===== src/rtl/dec_accumulator_pkg.sv =====
// Shared definitions for the decrementing accumulator: FSM encoding and the
// active-low 7-segment glyph table (segment g is bit 6).
package dec_accumulator_pkg;

    typedef enum logic [1:0] {
        IDLE = 2'd0,
        RUN  = 2'd1,
        ZERO = 2'd2
    } state_t;

    // Entry n is the glyph for hex digit n; the first listed value is digit F.
    localparam logic [15:0][6:0] SEG_GLYPH = {
        7'b0001110, 7'b0000110, 7'b0100001, 7'b1000110,
        7'b0000011, 7'b0001000, 7'b0010000, 7'b0000000,
        7'b1111000, 7'b0000010, 7'b0010010, 7'b0011001,
        7'b0110000, 7'b0100100, 7'b1111001, 7'b1000000
    };

    function automatic logic [6:0] seg_decode(input logic [3:0] digit);
        return SEG_GLYPH[digit];
    endfunction

endpackage


===== src/rtl/full_sub_8_bit.sv =====
// 8-bit subtractor: diff = x - y, with unsigned borrow and signed overflow.
module full_sub_8_bit (
    input  logic [7:0] x,
    input  logic [7:0] y,
    output logic [7:0] diff,
    output logic       borrow,
    output logic       overflow
);

    logic [8:0] wide;

    always_comb begin
        wide     = {1'b0, x} - {1'b0, y};
        diff     = wide[7:0];
        borrow   = wide[8];
        overflow = (x[7] != y[7]) && (wide[7] != x[7]);
    end

endmodule


===== src/rtl/dec_accumulator.sv =====
// Load/decrement accumulator with IDLE/RUN/ZERO FSM and hex display decodes.
// Optional macro DEC_ACC_SAT_EN clamps a borrowing step to zero.
module dec_accumulator
    import dec_accumulator_pkg::*;
#(
    parameter logic [7:0] INIT = 8'h00
) (
    input  logic       clk,
    input  logic       reset,
    input  logic [7:0] a,
    input  logic       load,
    input  logic       step,
    output logic [7:0] acc,
    output logic       b,
    output logic       v,
    output logic       done,
    output logic [6:0] hex0,
    output logic [6:0] hex1,
    output logic [6:0] hex2,
    output logic [6:0] hex3,
    output state_t     fsm_state
);

    state_t     state_q, state_d;
    logic [7:0] acc_d;
    logic       b_d, v_d;
    logic [7:0] sub_diff;
    logic       sub_borrow, sub_overflow;

    full_sub_8_bit u_sub (
        .x        (acc),
        .y        (a),
        .diff     (sub_diff),
        .borrow   (sub_borrow),
        .overflow (sub_overflow)
    );

    always_ff @(posedge clk) begin
        if (reset) begin
            state_q <= IDLE;
            acc     <= INIT;
            b       <= 1'b0;
            v       <= 1'b0;
        end else begin
            state_q <= state_d;
            acc     <= acc_d;
            b       <= b_d;
            v       <= v_d;
        end
    end

    // Load wins over step; step only acts in RUN.
    always_comb begin
        state_d = state_q;
        acc_d   = acc;
        b_d     = b;
        v_d     = v;
        if (load) begin
            acc_d   = a;
            b_d     = 1'b0;
            v_d     = 1'b0;
            state_d = (a == 8'h00) ? ZERO : RUN;
        end else if (step && state_q == RUN) begin
            b_d = sub_borrow;
            v_d = sub_overflow;
`ifdef DEC_ACC_SAT_EN
            if (sub_borrow) begin
                acc_d   = 8'h00;
                state_d = ZERO;
            end else begin
                acc_d   = sub_diff;
                state_d = (sub_diff == 8'h00) ? ZERO : RUN;
            end
`else
            acc_d   = sub_diff;
            state_d = (sub_diff == 8'h00) ? ZERO : RUN;
`endif
        end
    end

    always_comb begin
        done      = (state_q == ZERO);
        fsm_state = state_q;
        hex0      = seg_decode(a[3:0]);
        hex1      = seg_decode(a[7:4]);
        hex2      = seg_decode(acc[3:0]);
        hex3      = seg_decode(acc[7:4]);
    end

endmodule


===== config.mk =====
export PLATFORM = asap7
export DESIGN_NAME = dec_accumulator
export DESIGN_NICKNAME = d
export VERILOG_FILES = /design/src/rtl/dec_accumulator_pkg.sv /design/src/rtl/full_sub_8_bit.sv /design/src/rtl/dec_accumulator.sv
export SDC_FILE = /design/constraint.sdc
export NUM_CORES = 1
export LEC_CHECK = 0
export BUFFER_PORTS_ARGS = -buffer_cell BUFx3_ASAP7_75t_R
export CORE_MARGIN = 1
export CORE_UTILIZATION = 40
export CORNER = TC
export DETAILED_ROUTE_END_ITERATION = 8
export PLACE_DENSITY_LB_ADDON = 0.05
export REMOVE_ABC_BUFFERS = 1
export SETUP_SLACK_MARGIN = 20.0
export SLEW_MARGIN = 0
export SYNTH_ARGS = -nofsm -noshare
export SYNTH_HDL_FRONTEND = slang
export SYNTH_SLANG_ARGS = --single-unit

===== constraint.sdc =====
# times in ps, capacitances in fF
create_clock -name clk -period 370 [get_ports clk]
set_clock_uncertainty 20 [all_clocks]
set_input_delay 18.5 -clock clk [delete_from_list [all_inputs] [get_ports clk]]
set_output_delay 18.5 -clock clk [all_outputs]
set_load 2 [all_outputs]

===== asap7_excerpts/config.mk =====
# Excerpt of asap7/config.mk
# The design's config.mk overrides what is set with ?=.
export DONT_USE_CELLS          = *x1p*_ASAP7* *xp*_ASAP7*
export DONT_USE_CELLS          += SDF* ICG*
export MIN_ROUTING_LAYER       ?= M2
export MIN_CLK_ROUTING_LAYER   ?= M4
export MAX_ROUTING_LAYER       ?= M7

===== asap7_excerpts/tech.lef =====
# Excerpt of asap7/lef/asap7_tech_1x_201209.lef
LAYER M2
  TYPE ROUTING ;
  DIRECTION HORIZONTAL ;
  WIDTH 0.018 ;
  PITCH 0.045 0.036 ;
END M2
LAYER M3
  TYPE ROUTING ;
  DIRECTION VERTICAL ;
  PITCH 0.036 ;
  WIDTH 0.018 ;
END M3
LAYER M4
  TYPE ROUTING ;
  DIRECTION HORIZONTAL ;
  PITCH 0.048 ;
  WIDTH 0.024 ;
END M4
LAYER M5
  TYPE ROUTING ;
  DIRECTION VERTICAL ;
  PITCH 0.048 ;
  WIDTH 0.024 ;
END M5
LAYER M6
  TYPE ROUTING ;
  DIRECTION HORIZONTAL ;
  PITCH 0.064 ;
  WIDTH 0.032 ;
END M6
LAYER M7
  TYPE ROUTING ;
  DIRECTION VERTICAL ;
  PITCH 0.064 ;
  WIDTH 0.032 ;
  TYPE ROUTING ;
  DIRECTION VERTICAL ;
END M7
# Excerpt of asap7/lef/asap7sc7p5t_28_R_1x_220121a.lef
SITE asap7sc7p5t
  CLASS CORE ;
  SIZE 0.054 BY 0.270 ;
END asap7sc7p5t

===== asap7_excerpts/setRC.tcl =====
# Excerpt of asap7/setRC.tcl
# Resistance in kohm and capacitance in fF, per um of wire. Final timing uses extracted values instead.
set_layer_rc -layer M2 -resistance 4.62311E-02 -capacitance 1.84542E-01
set_layer_rc -layer M3 -resistance 3.63251E-02 -capacitance 1.53955E-01
set_layer_rc -layer M4 -resistance 2.03083E-02 -capacitance 1.89434E-01
set_layer_rc -layer M5 -resistance 1.93005E-02 -capacitance 1.71593E-01
set_layer_rc -layer M6 -resistance 1.18619E-02 -capacitance 1.76146E-01
set_layer_rc -layer M7 -resistance 1.25311E-02 -capacitance 1.47030E-01
set_wire_rc -signal -resistance 3.23151E-02 -capacitance 1.73323E-01
set_wire_rc -clock -resistance 5.13971E-02 -capacitance 1.44549E-01

===== asap7_excerpts/cells.lib =====
/* An excerpt, not the whole library; the values are those that the flow read. It holds, for a
   selection of cell families, the type with the most total area after synthesis. Some cells of the
   worst setup path after synthesis are included. Delay tables are given for some arcs of that path.
   Further tables are examples, with their first few index points only. Units and nominal
   conditions, the same in each file, are given once. Other cells, attributes and tables are
   omitted. */
/* asap7/lib/NLDM/asap7sc7p5t_AO_RVT_TT_nldm_211120.lib.gz */
library (asap7sc7p5t_AO_RVT_TT_nldm_211120) {
  delay_model : table_lookup;
  capacitive_load_unit (1,ff);
  leakage_power_unit : "1pW";
  time_unit : "1ps";
  voltage_unit : "1V";
  input_threshold_pct_fall : 50;
  input_threshold_pct_rise : 50;
  nom_temperature : 25;
  nom_voltage : 0.7;
  output_threshold_pct_fall : 50;
  output_threshold_pct_rise : 50;
  slew_lower_threshold_pct_fall : 10;
  slew_lower_threshold_pct_rise : 10;
  slew_upper_threshold_pct_fall : 90;
  slew_upper_threshold_pct_rise : 90;
  operating_conditions (PVT_0P7V_25C) {
    process : 1;
    temperature : 25;
    voltage : 0.7;
  }
  power_lut_template (power_template_7x7_x1) {
    variable_1 : input_transition_time;
    variable_2 : total_output_net_capacitance;
  }
  cell (AO21x1_ASAP7_75t_R) {
    area : 0.08748;
    leakage_power () {
      value : 121.333;
    }
    pin (Y) {
      direction : output;
      function : "(A1 * A2) + (B)";
      internal_power () {
        related_pin : "B";
        when : "(!A1 * !A2)";
        rise_power (power_template_7x7_x1) {
          index_1 ("5, 10");
          index_2 ("0.72, 1.44, 2.88");
          values ( \
            "0.101072, 0.105126, 0.108445", \
            "0.096912, 0.100737, 0.104178" \
          );
        }
      }
    }
    pin (A1) {
      direction : input;
      capacitance : 0.556025;
    }
    pin (A2) {
      direction : input;
      capacitance : 0.57002;
    }
    pin (B) {
      direction : input;
      capacitance : 0.570737;
    }
  }
}
/* asap7/lib/NLDM/asap7sc7p5t_INVBUF_RVT_TT_nldm_220122.lib.gz */
library (asap7sc7p5t_INVBUF_RVT_TT_nldm_211120) {
  lu_table_template (delay_template_7x7_x1) {
    variable_1 : input_net_transition;
    variable_2 : total_output_net_capacitance;
  }
  cell (BUFx3_ASAP7_75t_R) {
    area : 0.08748;
    pin (Y) {
      direction : output;
      function : "A";
      timing () {
        related_pin : "A";
        timing_sense : positive_unate;
        timing_type : combinational;
        cell_fall (delay_template_7x7_x1) {
          index_1 ("5, 10, 20, 40, 80, 160, 320");
          index_2 ("1.44, 2.88, 5.76, 11.52, 23.04, 46.08, 92.16");
          values ( \
            "16.6395, 18.8667, 22.6254, 29.2754, 41.9648, 67.0208, 116.975", \
            "18.3329, 20.5664, 24.3236, 30.9962, 43.6936, 68.7655, 118.733", \
            "22.0225, 24.2364, 27.9728, 34.4761, 47.1618, 72.2073, 122.171", \
            "28.2286, 30.5576, 34.4179, 41.1153, 53.6814, 78.6843, 128.637", \
            "36.802, 39.3076, 43.3931, 50.3196, 63.009, 88.0221, 137.98", \
            "48.5232, 51.374, 55.7983, 62.9923, 75.8811, 100.929, 150.946", \
            "64.3952, 67.6884, 72.6856, 80.5673, 93.6845, 118.575, 168.232" \
          );
        }
      }
    }
    pin (A) {
      direction : input;
      capacitance : 0.62959;
    }
  }
  cell (INVx1_ASAP7_75t_R) {
    area : 0.04374;
    leakage_power () {
      value : 51.1588;
    }
    pin (Y) {
      direction : output;
      function : "!A";
    }
    pin (A) {
      direction : input;
      capacitance : 0.619928;
    }
  }
}
/* asap7/lib/NLDM/asap7sc7p5t_SEQ_RVT_TT_nldm_220123.lib */
library (asap7sc7p5t_SEQ_RVT_TT_nldm_220123) {
  power_lut_template (passive_power_template_7x1) {
    variable_1 : input_transition_time;
  }
  cell (DFFHQNx1_ASAP7_75t_R) {
    area : 0.2916;
    leakage_power () {
      value : 229.737;
    }
    pin (QN) {
      direction : output;
      function : "IQN";
    }
    pin (CLK) {
      direction : input;
      capacitance : 0.474736;
      internal_power () {
        when : "(!D * !QN)";
        fall_power (passive_power_template_7x1) {
          index_1 ("5, 10");
          values ( \
            "0.573837, 0.570405" \
          );
        }
      }
    }
    pin (D) {
      direction : input;
      capacitance : 0.558822;
    }
    ff (IQN,IQNN) {
      clocked_on : "CLK";
      next_state : "!D";
    }
  }
}
/* asap7/lib/NLDM/asap7sc7p5t_SIMPLE_RVT_TT_nldm_211120.lib.gz */
library (asap7sc7p5t_SIMPLE_RVT_TT_nldm_211120) {
  lu_table_template (delay_template_7x7_x1) {
    variable_1 : input_net_transition;
    variable_2 : total_output_net_capacitance;
  }
  cell (AND3x1_ASAP7_75t_R) {
    area : 0.08748;
    leakage_power () {
      value : 100.76;
    }
    pin (Y) {
      direction : output;
      function : "(A * B * C)";
    }
    pin (A) {
      direction : input;
      capacitance : 0.589755;
    }
    pin (B) {
      direction : input;
      capacitance : 0.553015;
    }
    pin (C) {
      direction : input;
      capacitance : 0.55229;
    }
  }
  cell (NOR2x1_ASAP7_75t_R) {
    area : 0.08748;
    pin (Y) {
      direction : output;
      function : "(!A * !B)";
      timing () {
        related_pin : "B";
        timing_sense : negative_unate;
        timing_type : combinational;
        cell_rise (delay_template_7x7_x1) {
          index_1 ("5, 10, 20, 40, 80, 160, 320");
          index_2 ("0.72, 1.44, 2.88, 5.76, 11.52, 23.04, 46.08");
          values ( \
            "8.21993, 11.1629, 16.8677, 28.0452, 50.4656, 95.2178, 184.709", \
            "9.71345, 12.7294, 18.3724, 29.6078, 52.0548, 96.8005, 186.4", \
            "12.2779, 15.8252, 21.623, 32.8967, 55.2697, 99.886, 189.438", \
            "15.6756, 20.4139, 27.8606, 39.4473, 61.8779, 106.531, 195.971", \
            "19.9003, 26.358, 36.3008, 51.8688, 75.5422, 120.47, 208.914", \
            "25.2662, 33.8815, 47.4124, 68.0857, 99.8104, 147.629, 237.408", \
            "31.9081, 43.0836, 61.2083, 89.1961, 132.093, 195.567, 292.277" \
          );
        }
      }
    }
    pin (A) {
      direction : input;
      capacitance : 1.00136;
    }
    pin (B) {
      direction : input;
      capacitance : 1.01718;
    }
  }
  cell (XNOR2x2_ASAP7_75t_R) {
    area : 0.16038;
    leakage_power () {
      value : 236.537;
    }
    pin (Y) {
      direction : output;
      function : "(A * B) + (!A * !B)";
    }
    pin (A) {
      direction : input;
      capacitance : 0.972655;
    }
    pin (B) {
      direction : input;
      capacitance : 0.940348;
    }
  }
}

# Cells and area after synthesis, for the excerpt's cell types
# synth_cell_usage
lib_cell	count	total_area_um2
DFFHQNx1	26	7.582
AO21x1	28	2.449
INVx1	43	1.881
AND3x1	21	1.837
XNOR2x2	9	1.443
NOR2x1	9	0.787
BUFx3	4	0.350
other types (34)	174	19.144
total	314	35.473

# Worst setup path after synthesis, arc by arc
# OpenSTA, ideal clock, no wires.
# synth_path_start
path_kind	input-to-reg
input_arrival_ps	18.5
# synth_arcs
lib_cell	arc	edge_in_out	in_slew_ps	fanout	load_fF	cell_delay_ps	out_arrival_ps
BUFx3	A to Y	fall to fall	0.0	10	7.77	23.2	41.7
BUFx2	A to Y	fall to fall	21.8	10	6.19	33.4	75.1
AND2x2	B to Y	fall to fall	25.2	1	1.49	26.2	101.3
FAx1	CI to CON	fall to rise	11.0	2	1.56	27.2	128.4
INVx1	A to Y	rise to fall	53.7	2	1.52	20.3	148.7
MAJx2	C to Y	fall to fall	22.5	2	1.53	32.5	181.2
AO21x2	A2 to Y	fall to fall	12.7	3	2.20	27.6	208.8
AOI21x1	A1 to Y	fall to rise	13.9	2	1.83	16.5	225.3
AOI211x1	A2 to Y	rise to fall	23.6	8	5.23	46.8	272.1
NOR2x1	B to Y	fall to rise	75.6	2	1.60	26.7	298.8
BUFx6f	A to Y	rise to rise	33.5	10	6.28	25.9	324.8
AND4x1	C to Y	rise to rise	14.2	1	0.59	30.2	354.9
OR3x1	A to Y	rise to rise	13.9	1	0.56	15.4	370.4
# synth_path_end
arrival_time_ps	370.4
required_ps	332.2
slack_ps	-38.2

==> summary.md <==
| Metric | Value |
|---|---|
| Status | `finished, final reports clean` |
| Root Driver | `BUFx2` |
| Critical-path cell list | `AND2x2 -> FAx1 -> XNOR2x2 -> XNOR2x2 -> OA211x2 -> AO21x2 -> OR2x2 -> INVx3 -> AND4x1 -> OR4x1` |
| Die Y | `11.4 microns` |
| Main flop type after synthesis | `DFFHQNx1` |
| First-pass iteration count of the detailed router | `3` |
| Setup Viol. Count Final | `0` |
| Antenna cells | `0` |
| Clk buf depth | `2` |
| Sequential element share of the synthesized area | `0.214` |
| Async SR Flop Fraction | `0` |
| Dpl cells | `about 430` |
| Design Area, Final | `about 44 sq um` |
| Total track usage | `0.0711` |
| Crit Path Max Fanout | `7` |
| # IOs | `53` |
| Worst Path Required | `between 300 and 400 ps` |
| Layout area overhead | `25.2%` |
| Global-route wire length before repair | `roughly 1.3 mm` |
| Die area | `130 sq um` |
| WS Path Type | `reg2reg` |
| Fin crit period | `365 ps` |
| Routed WL per cell | `between 1.5 and 2 microns` |
| Final Cycle Share | `0.985` |
| Crit start category | `flop` |
| Largest net degree at the start of global routing | `19` |
| Sink Count | `26` |
| Netlist cell types | `41` |
| Netlist area before placement | `around 35 sq um` |
| Vias | `approximately 3100` |
| Critical path endpoint category | `flop` |
| Post-route ant nets | `0` |
| Vias in the first global route | `~2700` |
| Number of I/O port buffers | `between 50 and 60` |
| H-tree Lvls | `1` |
| RSZ-0062 raised after global routing | `yes` |
| Initial DRC count | `90` |
| Post-Layout Cell Count | `approximately 460` |
| Crit path buf inv count | `1` |
| Synth top area cells | `DFFHQNx1, AO21x1, INVx1, AND3x1, XNOR2x2` |
| Clk pin slew, worst setup/hold paths | `about 46 ps` |
| Yosys reg bits | `26` |
| Worst path slowest cell | `DFFHQNx1` |
| Commonest cells post-synth | `INVx1, AO21x1, DFFHQNx1` |
| Post-DP HPWL | `roughly 620 microns` |
| CTS Buf Count | `3` |
| Worst-Margin Slew | `70.3 ps` |
| YS warnings | `1` |
| Post-DR vias/cell | `roughly 6.7` |
| Arrival @ worst endpoint | `approximately 390 ps` |
| MaxCap Viol Count | `0` |
| Syn Area/Cell | `roughly 0.11 sq um` |
| Fin nets | `a little over 400` |
| Hold WC Path Type | `in2reg` |
| Synth area leader | `DFFHQNx1` |
| Static leakage | `a little under 40 nW` |
| Row Count | `34` |
| Max incr delay on CP | `around 60 ps` |
| Fmax | `around 2.7 GHz` |
| Chip width | `about 11 microns` |
| Final wirelength | `803 microns` |
| Fin. max-slew vios | `0` |
| Worst vdd ir | `approximately 1.7 mV` |
| Relative slew slack | `0.780` |
| Post-synth top area share | `0.214` |
| Starting density of the core | `0.414` |
| Top delay family on crit path | `simple AND/OR/NAND/NOR gates` |
| CP dominant cell by count | `XNOR2x2` |
| Placed instance area | `approximately 42 sq um` |
| Pwr dens | `6160 nW/um^2` |
| Fin. Hold Viols | `0` |
| Remaining global-route overflow | `0` |
| Share of cells above drive strength 1 | `0.452` |
| Placer Congestion | `between 0.5 and 0.6` |
| CTS tree | `done` |
| Top-count cell post-synth | `INVx1` |
| Residual DRC count | `0` |
| Fill cells | `approximately 530` |
| Post-Syn Instances | `between 300 and 400` |
| Core Box Area | `approximately 86 sq um` |
| Clock Latency Late Sink | `slightly above 50 ps` |
-- sequential cells by signal (all words and copies together) (netlist names) --
register / count
hex2: 7
b: 1
v: 1
acc: 8
hex3: 7
fsm_state: 2
-- metrics by stage --
stage	TNS [ps]	total power (W)	hold WS [ps]	worst slack (ps)	utilization
2_1_floorplan	-333	0.000186	-6.79	-41.5	-
3_3_place_gp	0	0.000229	26.7	2.23	0.489
3_5_place_dp	-4.44	0.000229	26.7	-3.73	0.489
4_1_cts	0	0.000269	2.19	5.11	0.504
5_1_grt	-25.2	0.000283	0.904	-6.99	0.518
6_report	0	0.000274	2.21	5.50	0.518
-- cell usage in the layout, fill, tap and decap left out, drive strengths merged --
master,count
BUF,96
AO21,30
AOI22,3
XOR2,8
OAI21,7
OR2,7
OA22,2
AOI221,1
OR4,3
AO221,2
AND4,15
DFFHQN,26
FA,1
NOR2,11
AOI21,5
OA211,5
OR5,1
AO32,9
OAI22,5
NAND3,2
MAJ,6
NAND2,12
AO22,4
OA31,1
AOI211,3
INV,46
AND5,2
OR3,15
OA21,13
AND3,21
AND2,17
XNOR2,10
-- cells by family (layout without fill, tap and decap cells) --
family / count (synthesis) / after routing / share of synthesized area
XOR/XNOR: 18 / 18 / 0.0818
flip-flops: 26 / 26 / 0.214
AO/OA/AOI/OAI: 90 / 90 / 0.289
buffers and inverters: 68 / 142 / 0.111
AND/OR/NAND/NOR: 105 / 106 / 0.277
adder cells (fa/ha/maj): 7 / 7 / 0.0279
-- path summary, 6_finish.rpt --
check	from	to	slack [ps]	cells after the start
max reg2reg	acc[0]	hex2[6]	5	10
min	a[7]	b	2	3
min reg2reg	v	v	60	3
max	acc[0]	hex2[6]	5	10
-- layout make-up --
cell class | instances | area [sq um] | share of cell area
timing repair buffer | 92 | 8.22 | 0.185
inverter | 46 | 2.11 | 0.0476
clock buffer | 4 | 0.335 | 0.00755
sequential | 26 | 7.58 | 0.171
tap | 68 | 1.98 | 0.0447
multi-input combinational | 221 | 24.2 | 0.544
-- worst min-delay path: stages --
cell and delay (ps):
BUFx3 24, MAJx2 31, OA21x2 23
-- what timing repair did --
action | 4_1_cts | 5_1_grt
endpoints found under the setup margin | 13 | 16
cloned | 0 | 1
hold buffers | 4 | 0
pin swaps | 14 | 22
endpoints found under the hold margin | 9 | 0
setup buffers | 7 | 9
resized for setup | 4 | 7
-- power by group --
part           switching (W)   total, W  internal [W]
combinational      0.0000668   0.000139     0.0000718
clock              0.0000251  0.0000385     0.0000133
sequential        0.00000450  0.0000966     0.0000921
-- metal layers --
metal,track usage,vias up,wire length (microns),share of wire
M2,0.166,1642,327,0.41
M3,0.141,141,394,0.49
M4,0.0213,33,55,0.068
M6,0,0,0,0
M5,0.0168,0,26,0.032
M1,-,1246,-,-
M7,0,-,0,0
No activity file was read; power rests on OpenSTA's default activity.
